This run uses the IHP SG13G2 PDK with a modified .lib file. The gates' delay, capacitance and power values were changed, so the results differ from those of the original IHP SG13G2. The other PDK files (.lef, .gds, wire RC) are unchanged.

### config.mk
export PLATFORM = ihp-sg13g2
export DESIGN_NAME = moore_seq_ctrl
export DESIGN_NICKNAME = d
export VERILOG_FILES = /design/src/rtl/moore_seq_ctrl.sv
export SDC_FILE = /design/constraint.sdc
export NUM_CORES = 1
export LEC_CHECK = 0
export BUFFER_PORTS_ARGS = -buffer_cell sg13g2_buf_4
export CAP_MARGIN = 10
export CORE_MARGIN = 22
export CORE_UTILIZATION = 60
export DETAILED_ROUTE_END_ITERATION = 10
export LIB_FILES = /design/modified/sg13g2_stdcell_typ_1p20V_25C.lib
export PLACE_DENSITY = 0.87
export REMOVE_ABC_BUFFERS = 1
export SLEW_MARGIN = 15
export SYNTH_ARGS = -nofsm -noshare
export SYNTH_HDL_FRONTEND = slang
export SYNTH_SLANG_ARGS = --single-unit
### constraint.sdc
create_clock -name clk -period 2.4 [get_ports clk]
set_input_delay 0.24 -clock clk [delete_from_list [all_inputs] [get_ports clk]]
set_output_delay 0.24 -clock clk [all_outputs]
set_load 0.005 [all_outputs]
### src/rtl/moore_seq_ctrl.sv
// moore_seq_ctrl: streams a parallel word MSB-first into a bit-serial Moore
// detector, collects the detector output after every bit into y_word, and
// reports the result and its population count with a busy/done handshake.
module moore_seq_ctrl #(
  parameter int W  = 8,
  parameter int CW = $clog2(W + 1)
) (
  input  logic          clk,
  input  logic          rst,
  input  logic          start,
  input  logic [W-1:0]  data_in,
  input  logic          abort,
  output logic          busy,
  output logic          done,
  output logic          aborted,
  output logic          det_rst,
  output logic          det_x,
  input  logic          det_y,
  output logic [W-1:0]  y_word,
  output logic [CW-1:0] ones_cnt
);

  localparam int KW = $clog2(W);

  typedef enum logic [2:0] {
    ST_IDLE  = 3'd0,
    ST_CLR   = 3'd1,
    ST_SHIFT = 3'd2,
    ST_DRAIN = 3'd3,
    ST_DONE  = 3'd4
  } state_t;

  state_t        state_q, state_d;
  logic [W-1:0]  sreg_q, sreg_d;
  logic [KW-1:0] k_q, k_d;
  logic [W-1:0]  y_word_q, y_word_d;
  logic [CW-1:0] ones_q, ones_d;
  logic          aborted_q, aborted_d;

  // Count update that can never run past W, whatever the detector does.
  function automatic logic [CW-1:0] sat_inc(input logic [CW-1:0] cnt, input logic bit_in);
    logic [CW-1:0] res;
    res = cnt;
    if (bit_in && (cnt < CW'(W)))
      res = cnt + CW'(1);
    return res;
  endfunction

  // State, datapath and pulse registers; rst returns everything to idle values.
  always_ff @(posedge clk) begin
    if (rst) begin
      state_q   <= ST_IDLE;
      sreg_q    <= '0;
      k_q       <= '0;
      y_word_q  <= '0;
      ones_q    <= '0;
      aborted_q <= 1'b0;
    end else begin
      state_q   <= state_d;
      sreg_q    <= sreg_d;
      k_q       <= k_d;
      y_word_q  <= y_word_d;
      ones_q    <= ones_d;
      aborted_q <= aborted_d;
    end
  end

  // Next-state logic: load, clear detector, shift W bits, drain last sample, report.
  always_comb begin
    state_d   = state_q;
    sreg_d    = sreg_q;
    k_d       = k_q;
    y_word_d  = y_word_q;
    ones_d    = ones_q;
    aborted_d = 1'b0;

    case (state_q)
      ST_IDLE: begin
        // start beats a simultaneous abort; abort alone is ignored here
        if (start) begin
          sreg_d   = data_in;
          y_word_d = '0;
          ones_d   = '0;
          k_d      = '0;
          state_d  = ST_CLR;
        end
      end

      ST_CLR: begin
        if (abort) begin
          aborted_d = 1'b1;
          state_d   = ST_IDLE;
        end else begin
          k_d     = '0;
          state_d = ST_SHIFT;
        end
      end

      ST_SHIFT: begin
        if (abort) begin
          aborted_d = 1'b1;
          state_d   = ST_IDLE;
        end else begin
          sreg_d = {sreg_q[W-2:0], 1'b0};
          // det_y now reflects the bit sent in the previous cycle (k-1),
          // which belongs at y_word[W-k]; nothing to capture at k=0
          if (k_q != '0) begin
            for (int i = 1; i < W; i++) begin
              if (int'(k_q) == (W - i))
                y_word_d[i] = det_y;
            end
            ones_d = sat_inc(ones_q, det_y);
          end
          if (k_q == KW'(W - 1)) begin
            state_d = ST_DRAIN;
          end else begin
            k_d = k_q + KW'(1);
          end
        end
      end

      ST_DRAIN: begin
        if (abort) begin
          aborted_d = 1'b1;
          state_d   = ST_IDLE;
        end else begin
          // response to the last streamed bit
          y_word_d[0] = det_y;
          ones_d      = sat_inc(ones_q, det_y);
          state_d     = ST_DONE;
        end
      end

      ST_DONE: begin
        state_d = ST_IDLE;
      end

      default: begin
        state_d = ST_IDLE;
      end
    endcase
  end

  assign busy     = (state_q != ST_IDLE);
  assign done     = (state_q == ST_DONE);
  assign aborted  = aborted_q;
  assign det_rst  = (state_q == ST_CLR);
  assign det_x    = (state_q == ST_SHIFT) && sreg_q[W-1];
  assign y_word   = y_word_q;
  assign ones_cnt = ones_q;

endmodule
### ihp-sg13g2_excerpts/config.mk
# Some lines of ihp-sg13g2/config.mk
# A value set with ?= is a default, which the design's own settings replace.
export DONT_USE_CELLS += \
sg13g2_lgcp_1 \
sg13g2_sighold \
sg13g2_slgcp_1 \
sg13g2_dfrbp_2
export IO_PLACER_V ?= Metal2
export IO_PLACER_H ?= Metal3
export CORE_MARGIN ?= 17.5
export PLACE_DENSITY ?= 0.65
export MIN_ROUTING_LAYER    ?= Metal2
export MAX_ROUTING_LAYER    ?= Metal5
### ihp-sg13g2_excerpts/tech.lef
# Some lines of ihp-sg13g2/lef/sg13g2_tech.lef
LAYER Metal2
  TYPE ROUTING ;
  DIRECTION VERTICAL ;
  PITCH 0.48 ;
  WIDTH 0.20 ;
END Metal2
LAYER Metal3
  TYPE ROUTING ;
  DIRECTION HORIZONTAL ;
  PITCH 0.42 ;
  WIDTH 0.20 ;
END Metal3
LAYER Metal4
  TYPE ROUTING ;
  DIRECTION VERTICAL ;
  PITCH 0.48 ;
  WIDTH 0.20 ;
END Metal4
LAYER Metal5
  TYPE ROUTING ;
  DIRECTION HORIZONTAL ;
  PITCH 0.42 ;
  WIDTH 0.20 ;
END Metal5
# Some lines of ihp-sg13g2/lef/sg13g2_stdcell.lef
SITE CoreSite
  CLASS CORE ;
  SIZE 0.48 BY 3.78 ;
END CoreSite
### ihp-sg13g2_excerpts/setRC.tcl
# Some lines of ihp-sg13g2/setRC.tcl
# kohm/um and pF/um, for estimates until the routed wires are extracted.
set_layer_rc -layer Metal2 -resistance 2.53519E-03 -capacitance 1.69121E-04
set_layer_rc -layer Metal3 -resistance 1.54329E-03 -capacitance 1.82832E-04
set_layer_rc -layer Metal4 -resistance 6.31424E-04 -capacitance 1.66454E-04
set_layer_rc -layer Metal5 -resistance 6.84051E-04 -capacitance 8.57431E-05
set_wire_rc -signal -resistance 2.07259E-03 -capacitance 1.73072E-04
set_wire_rc -clock -resistance 2.48603E-03 -capacitance 1.44812E-04
### ihp-sg13g2_excerpts/modified/cells.lib
/* Modified .lib (not the original IHP SG13G2 values) */
/* Excerpt of the modified library that the flow read. Cells: for some kinds of gate, the type with
   the most total area after synthesis of the first run. It also covers part of the worst setup path
   after layout of the first run. Some of that path's arcs have their delay table, with only the
   index points near the path's slews and loads. Of an arc's conditions, only those that set its
   delay on the path are kept. The other tables are samples, cut to their first index points.
   Everything else is left out. */
/* /design/modified/sg13g2_stdcell_typ_1p20V_25C.lib (modified) */
library (sg13g2_stdcell_typ_1p20V_25C) {
  delay_model : table_lookup;
  capacitive_load_unit (1,pf);
  leakage_power_unit : "1pW";
  time_unit : "1ns";
  voltage_unit : "1V";
  input_threshold_pct_fall : 50;
  input_threshold_pct_rise : 50;
  nom_voltage : 1.2;
  output_threshold_pct_fall : 50;
  output_threshold_pct_rise : 50;
  slew_lower_threshold_pct_fall : 20;
  slew_lower_threshold_pct_rise : 20;
  slew_upper_threshold_pct_fall : 80;
  slew_upper_threshold_pct_rise : 80;
  power_lut_template (POWER_7x7ds1) {
    variable_1 : input_transition_time;
    variable_2 : total_output_net_capacitance;
  }
  lu_table_template (TIMING_DELAY_7x7ds1) {
    variable_1 : input_net_transition;
    variable_2 : total_output_net_capacitance;
  }
  power_lut_template (passive_POWER_7x1ds1) {
    variable_1 : input_transition_time;
  }
  cell (sg13g2_a21oi_1) {
    area : 9.072;
    cell_leakage_power : 130.504;
    pin (Y) {
      direction : "output";
      function : "!((A1*A2)+B1)";
      timing () {
        related_pin : "A1";
        timing_sense : negative_unate;
        timing_type : combinational;
        cell_rise (TIMING_DELAY_7x7ds1) {
          index_1 ("0.0186, 0.0966, 0.174");
          index_2 ("0.001, 0.0234");
          values ( \
            "0.0774018, 0.29486", \
            "0.119869, 0.348417", \
            "0.143115, 0.393446" \
          );
        }
      }
    }
    pin (A1) {
      direction : "input";
      capacitance : 0.00301392;
    }
    pin (A2) {
      direction : "input";
      capacitance : 0.00304949;
    }
    pin (B1) {
      direction : "input";
      capacitance : 0.00287829;
    }
  }
  cell (sg13g2_and2_1) {
    area : 9.072;
    cell_leakage_power : 198.158;
    pin (X) {
      direction : "output";
      function : "(A*B)";
      timing () {
        related_pin : "A";
        timing_sense : positive_unate;
        timing_type : combinational;
        cell_rise (TIMING_DELAY_7x7ds1) {
          index_1 ("0.0186, 0.0966");
          index_2 ("0.001, 0.0234, 0.039");
          values ( \
            "0.119998, 0.244498, 0.323601", \
            "0.178262, 0.304523, 0.383488" \
          );
        }
      }
    }
    pin (A) {
      direction : "input";
      capacitance : 0.00246628;
    }
    pin (B) {
      direction : "input";
      capacitance : 0.00246004;
    }
  }
  cell (sg13g2_buf_1) {
    area : 7.2576;
    cell_leakage_power : 121.349;
    pin (X) {
      direction : "output";
      function : "A";
    }
    pin (A) {
      direction : "input";
      capacitance : 0.00230866;
    }
  }
  cell (sg13g2_buf_2) {
    area : 9.072;
    pin (X) {
      direction : "output";
      function : "A";
      timing () {
        related_pin : "A";
        timing_sense : positive_unate;
        timing_type : combinational;
        cell_rise (TIMING_DELAY_7x7ds1) {
          index_1 ("0.0966, 0.174");
          index_2 ("0.001, 0.0468");
          values ( \
            "0.10847, 0.191079", \
            "0.13657, 0.220898" \
          );
        }
      }
    }
    pin (A) {
      direction : "input";
      capacitance : 0.00267165;
    }
  }
  cell (sg13g2_dfrbpq_1) {
    area : 48.9888;
    cell_leakage_power : 520.726;
    pin (Q) {
      direction : "output";
      function : "IQ";
      timing () {
        related_pin : "CLK";
        timing_sense : non_unate;
        timing_type : rising_edge;
        cell_rise (TIMING_DELAY_7x7ds1) {
          index_1 ("0.0186, 0.0966");
          index_2 ("0.0234, 0.039");
          values ( \
            "0.283592, 0.339036", \
            "0.332419, 0.388012" \
          );
        }
      }
    }
    pin (CLK) {
      direction : "input";
      capacitance : 0.00229883;
      internal_power () {
        rise_power (passive_POWER_7x1ds1) {
          index_1 ("0.0186, 0.0966");
          values ( \
            "0.0156865, 0.0151379" \
          );
        }
      }
    }
    pin (D) {
      direction : "input";
      capacitance : 0.00117828;
    }
    pin (RESET_B) {
      direction : "input";
      capacitance : 0.00422193;
    }
    ff (IQ,IQN) {
      clear : "RESET_B'";
      clocked_on : "CLK";
      next_state : "D";
    }
  }
  cell (sg13g2_inv_1) {
    area : 5.4432;
    cell_leakage_power : 59.853;
    pin (Y) {
      direction : "output";
      function : "!(A)";
      timing () {
        related_pin : "A";
        timing_sense : negative_unate;
        timing_type : combinational;
        cell_rise (TIMING_DELAY_7x7ds1) {
          index_1 ("0.0186, 0.0966, 0.174");
          index_2 ("0.001, 0.0234");
          values ( \
            "0.0300245, 0.123949", \
            "0.0581568, 0.185973", \
            "0.0722106, 0.235104" \
          );
        }
      }
    }
    pin (A) {
      direction : "input";
      capacitance : 0.00212191;
    }
  }
  cell (sg13g2_mux2_1) {
    area : 18.144;
    cell_leakage_power : 243.876;
    pin (X) {
      direction : "output";
      function : "(!S*A0)+(S*A1)";
      timing () {
        related_pin : "S";
        timing_sense : negative_unate;
        timing_type : combinational;
        when : "(A0 * !A1)";
        cell_rise (TIMING_DELAY_7x7ds1) {
          index_1 ("0.0966, 0.174, 0.3294");
          index_2 ("0.001, 0.0234");
          values ( \
            "0.224783, 0.329496", \
            "0.256055, 0.360728", \
            "0.300442, 0.405212" \
          );
        }
      }
      internal_power () {
        related_pin : "S";
        rise_power (POWER_7x7ds1) {
          index_1 ("0.0186, 0.0966, 0.174");
          index_2 ("0.001, 0.0234");
          values ( \
            "0.0178812, 0.018631", \
            "0.0177013, 0.0184131", \
            "0.0176398, 0.0182121" \
          );
        }
      }
    }
    pin (A0) {
      direction : "input";
      capacitance : 0.00272494;
    }
    pin (A1) {
      direction : "input";
      capacitance : 0.00282692;
    }
    pin (S) {
      direction : "input";
      capacitance : 0.0049493;
    }
  }
  cell (sg13g2_nand2_1) {
    area : 7.2576;
    pin (Y) {
      direction : "output";
      function : "!(A*B)";
      timing () {
        related_pin : "B";
        timing_sense : negative_unate;
        timing_type : combinational;
        cell_fall (TIMING_DELAY_7x7ds1) {
          index_1 ("0.0966, 0.174");
          index_2 ("0.0234, 0.039, 0.0648");
          values ( \
            "0.262445, 0.36495, 0.532725", \
            "0.312211, 0.419763, 0.589841" \
          );
        }
      }
    }
    pin (A) {
      direction : "input";
      capacitance : 0.00268391;
    }
    pin (B) {
      direction : "input";
      capacitance : 0.00276965;
    }
  }
  cell (sg13g2_nand2b_1) {
    area : 9.072;
    cell_leakage_power : 128.618;
    pin (Y) {
      direction : "output";
      function : "!(!A_N*B)";
    }
    pin (A_N) {
      direction : "input";
      capacitance : 0.00208523;
    }
    pin (B) {
      direction : "input";
      capacitance : 0.00281359;
    }
  }
  cell (sg13g2_nor2_1) {
    area : 7.2576;
    cell_leakage_power : 99.5082;
    pin (Y) {
      direction : "output";
      function : "!(A+B)";
      internal_power () {
        related_pin : "B";
        rise_power (POWER_7x7ds1) {
          index_1 ("0.0186, 0.0966");
          index_2 ("0.001, 0.0234, 0.039");
          values ( \
            "0.00298437, 0.00354257, 0.00354592", \
            "0.00287292, 0.00320416, 0.00325161" \
          );
        }
      }
    }
    pin (A) {
      direction : "input";
      capacitance : 0.00261498;
    }
    pin (B) {
      direction : "input";
      capacitance : 0.00251039;
    }
  }
  cell (sg13g2_nor3_1) {
    area : 9.072;
    pin (Y) {
      direction : "output";
      function : "!(A+B+C)";
      timing () {
        related_pin : "C";
        timing_sense : negative_unate;
        timing_type : combinational;
        cell_rise (TIMING_DELAY_7x7ds1) {
          index_1 ("0.0186, 0.0966, 0.174");
          index_2 ("0.001, 0.0234");
          values ( \
            "0.0720107, 0.335233", \
            "0.104706, 0.373769", \
            "0.126281, 0.413498" \
          );
        }
      }
    }
    pin (A) {
      direction : "input";
      capacitance : 0.00258944;
    }
    pin (B) {
      direction : "input";
      capacitance : 0.00259914;
    }
    pin (C) {
      direction : "input";
      capacitance : 0.00249293;
    }
  }
  cell (sg13g2_o21ai_1) {
    area : 9.072;
    cell_leakage_power : 132.972;
    pin (Y) {
      direction : "output";
      function : "!((A1+A2)*B1)";
      timing () {
        related_pin : "A1";
        timing_sense : negative_unate;
        timing_type : combinational;
        cell_rise (TIMING_DELAY_7x7ds1) {
          index_1 ("0.0186, 0.0966, 0.174");
          index_2 ("0.001, 0.0234, 0.039");
          values ( \
            "0.0728572, 0.243753, 0.360773", \
            "0.10393, 0.279075, 0.396402", \
            "0.124134, 0.309304, 0.427061" \
          );
        }
      }
    }
    pin (A1) {
      direction : "input";
      capacitance : 0.0032704;
    }
    pin (A2) {
      direction : "input";
      capacitance : 0.00324038;
    }
    pin (B1) {
      direction : "input";
      capacitance : 0.00311334;
    }
  }
  cell (sg13g2_or3_1) {
    area : 12.7008;
    cell_leakage_power : 184.104;
    pin (X) {
      direction : "output";
      function : "(A+B+C)";
      timing () {
        related_pin : "A";
        timing_sense : positive_unate;
        timing_type : combinational;
        cell_rise (TIMING_DELAY_7x7ds1) {
          index_1 ("0.0186, 0.0966, 0.174");
          index_2 ("0.001, 0.0234, 0.039");
          values ( \
            "0.107809, 0.220769, 0.293765", \
            "0.176088, 0.289707, 0.362635", \
            "0.222509, 0.337951, 0.410817" \
          );
        }
      }
    }
    pin (A) {
      direction : "input";
      capacitance : 0.00290554;
    }
    pin (B) {
      direction : "input";
      capacitance : 0.00283095;
    }
    pin (C) {
      direction : "input";
      capacitance : 0.00269145;
    }
  }
  cell (sg13g2_tiehi) {
    area : 7.2576;
    cell_leakage_power : 57.4854;
    pin (L_HI) {
      direction : "output";
      function : "1";
    }
  }
  cell (sg13g2_xnor2_1) {
    area : 14.5152;
    cell_leakage_power : 173.343;
    pin (Y) {
      direction : "output";
      function : "!(A^B)";
      timing () {
        related_pin : "A";
        timing_sense : non_unate;
        timing_type : combinational;
        cell_rise (TIMING_DELAY_7x7ds1) {
          index_1 ("0.0186, 0.0966");
          index_2 ("0.001, 0.0234");
          values ( \
            "0.0756106, 0.259117", \
            "0.113894, 0.30383" \
          );
        }
      }
    }
    pin (A) {
      direction : "input";
      capacitance : 0.0047223;
    }
    pin (B) {
      direction : "input";
      capacitance : 0.00427418;
    }
  }
}
(results with the modified .lib)
**Word-level counts from Yosys, hierarchy flattened**

Index checks and enable logic that the tools add are counted.

- Register bits after elaboration: 27
- Bits of input ports: 13
- Output and inout bits: 17
- Word-level logic and storage cells: 100

- $add $sub $neg: 2
- $lt $le $gt $ge: 1
- Eq/ne operators: 26
- Muxes and demuxes: 34
- Bitwise logic cells: 1
- Reductions and logical operators: 23

Operators with widths:

| operator | number |
|---|---|
| $reduce_and A5 Y1 | 9 |
| $ne A2 B2 Y1 const B | 13 |
| $mux W3 | 8 |
| $mux W8 | 3 |
| $mux W4 | 5 |
| $eq A3 B3 Y1 const B | 6 |
| $pmux W8 S2 | 1 |
| $mux W7 | 2 |
| $pmux W7 S2 | 1 |
| $eq A3 B2 Y1 const B | 4 |
| $pmux W3 S4 | 1 |
| $pmux W4 S3 | 1 |
| $reduce_bool A3 Y1 | 4 |
| $mux W1 | 9 |
| $pmux W3 S3 | 1 |
| $eq A3 B1 Y1 const B | 2 |
| $reduce_and A3 Y1 | 2 |
| $add A4 B1 Y4 const B | 1 |
| $lt A4 B4 Y1 const B | 1 |
| $reduce_bool A2 Y1 | 2 |
| $add A3 B1 Y3 const B | 1 |
| $logic_not A3 Y1 | 1 |
| $ne A3 B3 Y1 const B | 1 |
| $reduce_or A3 Y1 | 1 |
| 6 further kinds | 7 |

**Longest topological paths before layout**

Gate-level depths: netlist of the first run.

- Depth in word-level cells: 6
- Depth in mapped cells: 7
- Mapped depth without buffers: 5

**Worst setup path before layout of the first run**

OpenSTA, ideal clock, no wires.

- Path kind: input to register
- Start point: input abort
- End point: register ones_q[3] (netlist: ones_cnt[3])
- Library setup time: 0.176 ns
- Arrival time: 1.337 ns
- Required time: 2.224 ns
- Slack: 0.888 ns
- Stages: 5
- Path buffers: 0
- Cells stage by stage: nand2b_2 > a221oi_1 > nor2b_1 > nand4_1 > a21oi_1

- Cells in the longest elaborated chain, start to end: 2
- Elaborated cells between the ends (all ways): 3
- Those cells by class: eq/ne: 2; reduce/logical: 1

RTL lines:

| what | line | RTL |
|---|---|---|
| start, declared | 12 | `input logic abort,` |
| $ne A2 B2 Y1 (no line) | - |  |
| $reduce_and A5 Y1 (no line) (*) | - |  |
| end signal, assigned | 63 | `ones_q <= ones_d;` |
| end, declared | 37 | `logic [CW-1:0] ones_q, ones_d;` |

Mark *: on every way between the ends. The rest lies on a longest branch, timed or not.
A chain may end at the register's enable or synchronous reset.

**Final worst setup path of the first run**

- Start point: register state_q[1]
- End point: register sreg_q[7]

- Cells in the longest elaborated chain, start to end: 3
- Elaborated cells between the ends (all ways): 7
- Those cells by class: eq/ne: 3; mux: 1; reduce/logical: 3

RTL lines:

| what | line | RTL |
|---|---|---|
| start, declared | 33 | `state_t state_q, state_d;` |
| start signal, assigned | 59 | `state_q <= state_d;` |
| $eq A3 B2 Y1 or $logic_not A3 Y1 (tied branches) | 77 | `case (state_q)` |
| $ne A2 B2 Y1 (no line) or $reduce_bool A2 Y1 (tied branches) | - |  |
| $reduce_and A3 Y1 (no line) | - |  |
| end signal, assigned | 60 | `sreg_q <= sreg_d;` |
| end, declared | 34 | `logic [W-1:0] sreg_q, sreg_d;` |

Parallel ways exist; a longest one is shown, timed or not.

**The excerpt's cells in the synthesized netlist of the first run**

Cells by type:

| cell type | number | total area (sq um) |
|---|---|---|
| dfrbpq_1 | 27 | 1322.7 |
| nor2_1 | 33 | 239.5 |
| mux2_1 | 9 | 163.3 |
| o21ai_1 | 12 | 108.9 |
| a21oi_1 | 11 | 99.8 |
| nand2b_1 | 9 | 81.6 |
| nor3_1 | 9 | 81.6 |
| nand2_1 | 11 | 79.8 |
| and2_1 | 4 | 36.3 |
| buf_1 | 5 | 36.3 |
| inv_1 | 6 | 32.7 |
| xnor2_1 | 2 | 29.0 |
| buf_2 | 3 | 27.2 |
| or3_1 | 2 | 25.4 |
| tiehi | 1 | 7.3 |
| types not in the excerpt (13) | 32 | 350.0 |
| total | 176 | 2721.4 |

**Worst setup path after layout of the first run, arc by arc**

Extracted parasitics: loads include the wires, and delays are computed at the effective capacitance, not at the whole load.

- Path kind: register to register
- Clock arrival at the launching flip-flop: 0.2433 ns

Arcs:

| cell type | pins | edges | input wire delay (ns) | slew at the input (ns) | output load (pF) | cell delay (ns) |
|---|---|---|---|---|---|---|
| dfrbpq_1 | CLK -> Q | rise -> rise | 0.0000 | 0.0880 | 0.0263 | 0.3373 |
| buf_2 | A -> X | rise -> rise | 0.0003 | 0.1441 | 0.0334 | 0.1847 |
| nor2b_2 | B_N -> Y | rise -> rise | 0.0004 | 0.0921 | 0.0252 | 0.2436 |
| nand2_1 | B -> Y | rise -> fall | 0.0002 | 0.1614 | 0.0269 | 0.3277 |
| buf_1 | A -> X | fall -> fall | 0.0003 | 0.2808 | 0.0450 | 0.2701 |
| mux2_1 | S -> X | fall -> rise | 0.0008 | 0.1688 | 0.0041 | 0.2685 |
| nor2_1 | B -> Y | rise -> fall | 0.0000 | 0.0536 | 0.0052 | 0.0566 |
| nor3_1 | C -> Y | fall -> rise | 0.0001 | 0.0670 | 0.0040 | 0.1277 |

- Arrival time: 2.0615 ns
- Required time: 2.4524 ns
- Slack: 0.3909 ns

(results with the modified .lib)
==> out/results.ini, run 1 <==
[power_and_ir_drop]
p_leak_nw = 79.29
ir_drop_mv = 7.771
p_per_area_nw_per_um2 = 335.0

[worst_setup_path]
path_max_fanout = 8
worst_ep_arrival_time_ps = 2060
path_class = reg2reg
reg2reg_setup_slack_ps = 390
cp_data_required_time_ps = 2450
start_kind = flip-flop
critPathCaptureType = flip-flop

[synthesis]
synth_cells = 176
synth.distinct_cells = 28
netlist_area_um2 = 2722
syn-mean-instance-area_um2 = 15.46
seq_area_frac_synth_pct = 48.60
synth_seq_cells = 27
ys.warnings.count = 1

[die]
fp.coreArea_um2 = 4318
taps = 0
ioPinCount = 30
num_rows = 17
die_h_um = 111.4
fp.dieArea_um2 = 12400
die_x_um = 111.4
initial_utilization_pct = 63.03

[sta]
hold_slack_ps = 176.7
slew_violations = 0
fmax_mhz = 497.7
post-route-period-util_pct = 83.71
finalHoldViolCount = 0
drv_fanout = 0
setup_viol = 0
rsz0062_at_grt = false
setup_tns_ps = 0
fin_crit_ps = 2009
relSlewSlack_pct = 87.73
worst_pin_slew_ps = 307.7
skew_ps = 14.17

[grt]
grt_pass1_vias = 1369
grt_util_all_layers_pct = 6.062
grt_overflow_total = 0
antenna_found_initial = 0
grt_max_degree = 9
grt_pass1_wl_mm = 8.330

[detailed_routing]
wl_mm = 5.267
via_count = 1392
drtAntennaViolNets = 0
drc_errors = 0
via_per_inst = 5.824
wl_metal2_mm = 2.888
first_iter_violations = 117
metal4_length_um = 276
highest_layer = Metal4
wl_per_cell_um = 22.04
wl_metal3_mm = 2.102
dr.pass1.iters = 4

[layout]
insertedDiodeCount = 0
drive_gt1_share_pct = 15.90
nNetsFinal = 253
layout_commonest_cell = nor2_1
syn_to_final_growth_pct = 24.73
layout_common_cells = 33 x nor2_1, 29 x buf_4, 27 x dfrbpq_1, 27 x tiehi, 12 x o21ai_1

[run]
cap_violations = 0

[clock_network]
insertion_delay_ps = 240
cts.sinks = 27
cts_buffers = 5
cts_resized = 0
cts_tree = done
clk_pin_slew_worst_paths_ps = 90
cts_setup_buffers = 0
cts_root_buffer = buf_2
cts_buffer_depth = 2
hold_buffers = 0
htree_levels = 2

[placed_design]
gp_congestion = 0.4886
numPortBuffers = 29
hpwl_mm = 4.253

[worst_hold_path]
worstHoldPathType = in2reg

[outcome]
status = finished, final reports clean

==> report_power, final <==
part | total, W | switching [W] | internal (W)
Combinational | 0.000106 | 0.0000446 | 0.0000611
Sequential | 0.000888 | 0.00000777 | 0.000880
Clock | 0.000143 | 0.0000825 | 0.0000606
Total | 0.00114 | 0.000135 | 0.00100
==> layout make-up <==
class,count,area [um^2]
Timing Repair Buffer,39,495.3
Clock buffer,6,52.62
Sequential cell,27,1323
Inverter,6,32.66
Tie cell,27,196.0
Fill cell,198,923.5
Multi-Input combinational cell,134,1295
==> sequential cells by signal, summed over array words and instances (netlist names) <==
register	cells
ones_cnt	4
y_word	8
aborted	1
sreg_q	8
k_q	3
state_q	3
==> worst paths after layout <==
path                            startpoint         end  cells past startpoint
worst max register to register  state_q[1]   sreg_q[7]                      7
worst max-delay path            state_q[1]   sreg_q[7]                      7
worst min-delay path                 abort  state_q[1]                      2
worst min register to register   sreg_q[6]   sreg_q[6]                      2
==> critical path, stage by stage, from the launching register on <==
cell	delay [ps]
dfrbpq_1	340
buf_2	180
nor2b_2	240
nand2_1	330
buf_1	270
mux2_1	270
nor2_1	60
nor3_1	130
==> synthesized netlist by cell type, drive strengths merged <==
| cell type | n | share of area [%] |
|---|---|---|
| a21o | 2 | 0.93 |
| a21oi | 11 | 3.7 |
| a221oi | 2 | 1.1 |
| a22oi | 4 | 1.6 |
| and2 | 4 | 1.3 |
| and3 | 1 | 0.47 |
| and4 | 1 | 0.53 |
| buf | 8 | 2.3 |
| dfrbpq | 27 | 49 |
| inv | 6 | 1.2 |
| mux2 | 9 | 6.0 |
| nand2 | 11 | 2.9 |
| nand2b | 11 | 4.1 |
| nand3 | 6 | 2.0 |
| nand4 | 1 | 0.40 |
| nor2 | 33 | 8.8 |
| nor2b | 8 | 2.8 |
| nor3 | 9 | 3.0 |
| nor4 | 2 | 0.80 |
| o21ai | 12 | 4.0 |
| or2 | 2 | 0.67 |
| or3 | 2 | 0.93 |
| or4 | 1 | 0.53 |
| tiehi | 1 | 0.27 |
| xnor2 | 2 | 1.1 |
==> kinds of logic (layout without fill, tap and decap cells) <==
kind of cell,after synthesis,in the layout,share of synthesized area (%)
AO/OA/AOI/OAI,31,31,11.26
XOR/XNOR,2,2,1.067
buffers and inverters,14,51,3.534
flip-flops,27,27,48.60
multiplexers,9,9,6.000
other,1,27,0.2667
AND/OR/NAND/NOR,92,92,29.27
==> stage by stage <==
stage | power [W] | cell area [um^2] | std cells | util (%) | setup WS, ps
finish | 0.001137 | 3395 | 239 | 78.61 | 390.9
detailed placement | 0.001012 | 3342 | 233 | 77.40 | 457.6
global route | 0.001160 | 3395 | 239 | 78.61 | 244.4
floorplan | 0.0009699 | 2847 | 194 | - | 635.8
global placement | 0.001007 | 3342 | 233 | 77.40 | 602.3
CTS | 0.001140 | 3395 | 239 | 78.61 | 394.9
==> layer usage <==
layer / up-vias / global-route usage [%]
Metal5: - / 0
Metal4: 0 / 0.3516
Metal2: 619 / 16.80
Metal1: 717 / -
Metal3: 56 / 8.287
Power figures use the tool's default switching activity.
==> inputs of run 2 (changes only) <==
CORE_UTILIZATION = 50   (was 60)
PLACE_DENSITY = 0.77   (was 0.87)
clock period = 1.8 ns   (was 2.4 ns; I/O delays follow)
(results with the modified .lib)
==> out/results.ini, run 2 (synthesis gave the netlist of run 1 again) <==
[outcome]
status = finished, final reports clean  ; unchanged

[worst_setup_path]
start_kind = flip-flop  ; unchanged
cpPeakStageDelay_ps = 360  ; was 340 ps
path_class = reg2reg  ; unchanged
path_max_fanout = 8  ; unchanged
cp_cell_sequence = inv_1, nand2_1, buf_1, mux2_1, nor2_1, nor3_1  ; was buf_2, nor2b_2, nand2_1, buf_1, mux2_1, nor2_1, nor3_1
worst_ep_arrival_time_ps = 1720  ; was 2060 ps
cpMaxStageDelayCell = dfrbpq_1  ; unchanged
cp_data_required_time_ps = 1870  ; was 2450 ps
critPathCaptureType = flip-flop  ; unchanged
r2r_cells = 6  ; was 7

[die]
initial_utilization_pct = 51.60  ; was 63.03%
fp.coreArea_um2 = 5274  ; was 4318 um^2
die_x_um = 117.8  ; was 111.4 um
ioPinCount = 30  ; unchanged
num_rows = 19  ; was 17
taps = 0  ; unchanged
die_h_um = 117.8  ; was 111.4 um
fp.dieArea_um2 = 13870  ; was 12400 um^2

[detailed_routing]
drtAntennaViolNets = 0  ; unchanged
first_iter_violations = 81  ; was 117
dr.pass1.iters = 4  ; unchanged
wl_mm = 5.079  ; was 5.267 mm
wl_per_cell_um = 20.40  ; was 22.04 um
drc_errors = 0  ; unchanged
via_count = 1352  ; was 1392
via_per_inst = 5.430  ; was 5.824

[clock_network]
cts_root_buffer = buf_4  ; was buf_2
clk_pin_slew_worst_paths_ps = 60  ; was 90 ps
insertion_delay_ps = 240  ; about the same
htree_levels = 2  ; unchanged
cts_tree = done  ; unchanged
hold_buffers = 0  ; unchanged
cts_buffer_depth = 2  ; unchanged
cts_buffers = 5  ; unchanged
cts.sinks = 27  ; unchanged

[sta]
hold_slack_ps = 129.4  ; was 176.7 ps
slew_violations = 0  ; unchanged
rsz0062_at_grt = false  ; unchanged
post-route-period-util_pct = 92.00  ; was 83.71%
drv_fanout = 0  ; unchanged
fin_crit_ps = 1656  ; was 2009 ps
relSlewSlack_pct = 87.64  ; was 87.73%
setup_tns_ps = 0  ; unchanged
fmax_mhz = 603.9  ; was 497.7 MHz
worst_pin_slew_ps = 309.9  ; was 307.7 ps
skew_ps = 10.82  ; was 14.17 ps
setup_viol = 0  ; unchanged
finalHoldViolCount = 0  ; unchanged

[placed_design]
numPortBuffers = 29  ; unchanged
hpwl_mm = 4.100  ; was 4.253 mm
placed_area_um2 = 3398  ; was 3342 um^2
gp_congestion = 0.5060  ; was 0.4886

[power_and_ir_drop]
p_leak_nw = 130.8  ; was 79.29 nW
ir_drop_mv = 3.664  ; was 7.771 mV
p_per_area_nw_per_um2 = 457.0  ; was 335.0 nW/um^2
p_total_w = 0.001599  ; was 0.001137 W

[grt]
grt_util_all_layers_pct = 5.123  ; was 6.062%
grt_overflow_total = 0  ; unchanged
grt_pass1_wl_mm = 8.035  ; was 8.330 mm
use_metal2_pct = 13.79  ; was 16.80%
grt_use_metal3_pct = 7.516  ; was 8.287%
grt_max_degree = 9  ; unchanged
antenna_found_initial = 0  ; unchanged
busiest_layer = Metal2  ; unchanged
grt.metal4_usage_pct = 0  ; was 0.3516%
grt_pass1_vias = 1353  ; was 1369

[run]
cap_violations = 0  ; unchanged

[layout]
syn_to_final_growth_pct = 28.53  ; was 24.73%
layout_common_cells = 34 x buf_4, 32 x nor2_1, 27 x dfrbpq_1, 27 x tiehi, 20 x buf_1  ; was 33 x nor2_1, 29 x buf_4, 27 x dfrbpq_1, 27 x tiehi, 12 x o21ai_1
design_area_um2 = 3498  ; was 3395 um^2
insertedDiodeCount = 0  ; unchanged
layout_commonest_cell = buf_4  ; was nor2_1
drive_gt1_share_pct = 15.66  ; was 15.90%
nNetsFinal = 263  ; was 253

[worst_hold_path]
worstHoldPathType = in2reg  ; unchanged
holdPathStages = 2  ; unchanged

==> run 2: cell count changes in the layout (fill, tap and decap cells not counted) <==
| cell | change |
|---|---|
| buf_2 | -5 |
| buf_4 | +5 |
| nor2_2 | +1 |
| buf_1 | +10 |
| nor2_1 | -1 |
==> run 2: where the power goes <==
| group | total, W | switching [W] | internal [W] |
|---|---|---|---|
| clock | 0.000264 | 0.000121 | 0.000142 |
| sequential | 0.00119 | 0.00000911 | 0.00118 |
| combinational | 0.000143 | 0.0000583 | 0.0000851 |
==> run 2: worst paths after layout <==
check	end	startpoint	slack [ps]
min	state_q[1]	abort	130
min reg2reg	sreg_q[7]	sreg_q[7]	420
max	sreg_q[6]	state_q[0]	140
max reg2reg	sreg_q[6]	state_q[0]	140
==> run 2: repair_timing <==
item                       CTS  global route
setup endpoints to repair    0             9
resized for setup            0             2
setup buffers                0             2
==> run 2: through the flow <==
| stage | utilization (%) | setup slack [ps] | instances |
|---|---|---|---|
| CTS | 65.94 | 57.56 | 247 |
| detailed placement | 64.43 | 119.1 | 241 |
| finish | 66.32 | 144.0 | 249 |
| global route | 66.32 | 5.647 | 249 |
| global placement | 64.43 | 151.3 | 241 |
| floorplan | - | 35.76 | 194 |
==> run 2: final cells by class <==
type	count	area, um^2
multi-input cells	134	1299
fillers	279	1776
flip-flops and latches	27	1323
tie cells	27	196.0
inverters	6	32.66
clock buffers	6	79.83
repair buffers	49	567.9
==> run 2: critical path, delay by kind of cell (launching register included) <==
kind	cells	cell delay (ps)
buffers and inverters	2	480
multiplexers	1	320
flip-flops	1	360
AND/OR/NAND/NOR	3	320
==> run 2: layer usage <==
metal | vias up | wire length, um
Metal1 | 740 | -
Metal2 | 581 | 2903
Metal3 | 31 | 2062
Metal4 | 0 | 113
Metal5 | - | 0
==> inputs of run 3 (changes only) <==
CELL_PAD_IN_SITES_DETAIL_PLACEMENT = 1   (was unset)
CELL_PAD_IN_SITES_GLOBAL_PLACEMENT = 1   (was unset)
CORE_UTILIZATION = 39   (was 50)
PLACE_DENSITY = 0.8   (was 0.77)
(results with the modified .lib)
==> out/results.ini, run 3 (synthesis gave the netlist of run 1 again) <==
[outcome]
status = finished, final reports clean  ; unchanged

[sta]
skew_ps = 8.256  ; was 10.82 ps
fmax_mhz = 597.3  ; was 603.9 MHz
setup_viol = 0  ; unchanged
setup_tns_ps = 0  ; unchanged
hold_slack_ps = 138.7  ; was 129.4 ps
relSlewSlack_pct = 87.28  ; was 87.64%
worst_pin_slew_ps = 318.9  ; was 309.9 ps
fin_crit_ps = 1674  ; was 1656 ps
post-route-period-util_pct = 93.02  ; was 92.00%
drv_fanout = 0  ; unchanged
slew_violations = 0  ; unchanged
worst_slack_ps = 125.7  ; was 144.0 ps
finalHoldViolCount = 0  ; unchanged

[clock_network]
cts_root_buffer = buf_4  ; unchanged
cts_buffer_depth = 2  ; unchanged
hold_buffers = 0  ; unchanged
cts_tree = done  ; unchanged
clk_pin_slew_worst_paths_ps = 60  ; about the same
cts_buffers = 5  ; unchanged
htree_levels = 2  ; unchanged
cts.sinks = 27  ; unchanged
insertion_delay_ps = 230  ; was 240 ps

[die]
die_x_um = 127.5  ; was 117.8 um
die_h_um = 127.5  ; was 117.8 um
ioPinCount = 30  ; unchanged
num_rows = 21  ; was 19
fp.dieArea_um2 = 16270  ; was 13870 um^2
fp.coreArea_um2 = 6592  ; was 5274 um^2
taps = 0  ; unchanged
initial_utilization_pct = 41.29  ; was 51.60%

[detailed_routing]
via_count = 1389  ; was 1352
first_iter_violations = 105  ; was 81
wl_per_cell_um = 24.02  ; was 20.40 um
via_per_inst = 5.556  ; was 5.430
wl_mm = 6.004  ; was 5.079 mm
dr.pass1.iters = 4  ; unchanged
drtAntennaViolNets = 0  ; unchanged
drc_errors = 0  ; unchanged

[power_and_ir_drop]
pwr-share-clk_pct = 16.3  ; was 16.5%
p_leak_nw = 184.4  ; was 130.8 nW
ir_drop_mv = 3.032  ; was 3.664 mV
power_switching_w = 0.0001910  ; was 0.0001884 W
switching_share_pct = 11.90  ; was 11.79%
internal_power_w = 0.001414  ; was 0.001410 W
pwr-share-comb_pct = 9.4  ; was 9.0%
p_seq_share_pct = 74.4  ; was 74.5%
p_total_w = 0.001605  ; was 0.001599 W
p_per_area_nw_per_um2 = 456.8  ; was 457.0 nW/um^2

[worst_setup_path]
crit_buf_inv = 0  ; was 2
cpPeakStageDelay_ps = 390  ; was 360 ps
start_kind = flip-flop  ; unchanged
critPathCaptureType = flip-flop  ; unchanged
path_class = reg2reg  ; unchanged
crit_family = simple AND/OR/NAND/NOR gates  ; was buffers and inverters
path_max_fanout = 7  ; was 8
cp_cell_sequence = nand2b_2, a221oi_1, nor2b_2, nand4_1, a21oi_1  ; was inv_1, nand2_1, buf_1, mux2_1, nor2_1, nor3_1
cpMaxStageDelayCell = a221oi_1  ; was dfrbpq_1
worst_ep_arrival_time_ps = 1700  ; was 1720 ps
cp_data_required_time_ps = 1830  ; was 1870 ps

[layout]
drive_gt1_share_pct = 16.80  ; was 15.66%
nNetsFinal = 264  ; was 263
layout_commonest_cell = buf_4  ; unchanged
syn_to_final_growth_pct = 29.07  ; was 28.53%
final_cells = 250  ; was 249
multiInputGateArea_um2 = 1303  ; was 1299 um^2
layout_common_cells = 34 x buf_4, 33 x nor2_1, 27 x tiehi  ; was 34 x buf_4, 32 x nor2_1, 27 x dfrbpq_1, 27 x tiehi, 20 x buf_1
fill_cells = 480  ; was 279
insertedDiodeCount = 0  ; unchanged
seq_area_um2 = 1326  ; was 1323 um^2

[grt]
grt_util_all_layers_pct = 5.083  ; was 5.123%
grt_pass1_vias = 1423  ; was 1353
grt_max_degree = 9  ; unchanged
antenna_found_initial = 0  ; unchanged
grt_pass1_wl_mm = 9.129  ; was 8.035 mm
grt_overflow_total = 0  ; unchanged

[placed_design]
gp_congestion = 0.4771  ; was 0.5060
placed_cells = 238  ; was 241
hpwl_mm = 4.941  ; was 4.100 mm
numPortBuffers = 29  ; unchanged
dp_slack_ps = 35.31  ; was 119.1 ps

[run]
cap_violations = 0  ; unchanged

[worst_hold_path]
worstHoldPathType = in2reg  ; unchanged

-- run 3: worst paths after layout --
| kind | slack, ps | end | from | cells after the start |
|---|---|---|---|---|
| max | 130 | ones_cnt[3] | state_q[1] | 5 |
| max reg2reg | 130 | ones_cnt[3] | state_q[1] | 5 |
| min | 140 | state_q[2] | rst | 2 |
| min reg2reg | 420 | sreg_q[6] | sreg_q[6] | 2 |
-- run 3: cell type report --
cell class | count | area share [%]
multi-input cells | 134 | 37.09
clock buffers | 6 | 2.273
tie cells | 27 | 5.579
repair buffers | 50 | 16.37
flip-flops and latches | 27 | 37.76
inverters | 6 | 0.9298
-- run 3: through the flow --
stage,util (%),area (um^2)
floorplan,-,2847
global placement,51.25,3378
detailed placement,51.25,3378
CTS,52.46,3458
global route,53.29,3513
finish,53.29,3513
-- run 3: per-layer routing --
metal	wire length, um	part of all wire (%)	GRT usage (%)	up-vias
Metal5	0	0	0	-
Metal4	92	1.5	0	0
Metal3	2313	39	6.881	14
Metal2	3598	60	14.43	635
Metal1	-	-	-	740
-- run 3: power by group through the flow --
stage | combinational [W] | clock (W) | sequential (W)
2_1_floorplan | 0.0000849 | 0 | 0.00121
3_3_place_gp | 0.000137 | 0 | 0.00121
3_5_place_dp | 0.000143 | 0 | 0.00121
4_1_cts | 0.000144 | 0.000271 | 0.00119
5_1_grt | 0.000165 | 0.000288 | 0.00119
6_report | 0.000150 | 0.000261 | 0.00119
-- run 3: repair_timing --
action	CTS	global route
endpoints found under the setup margin	1	6
setup buffers	0	6
gates cloned	0	0
pin swaps	1	5
gates resized for setup	0	4
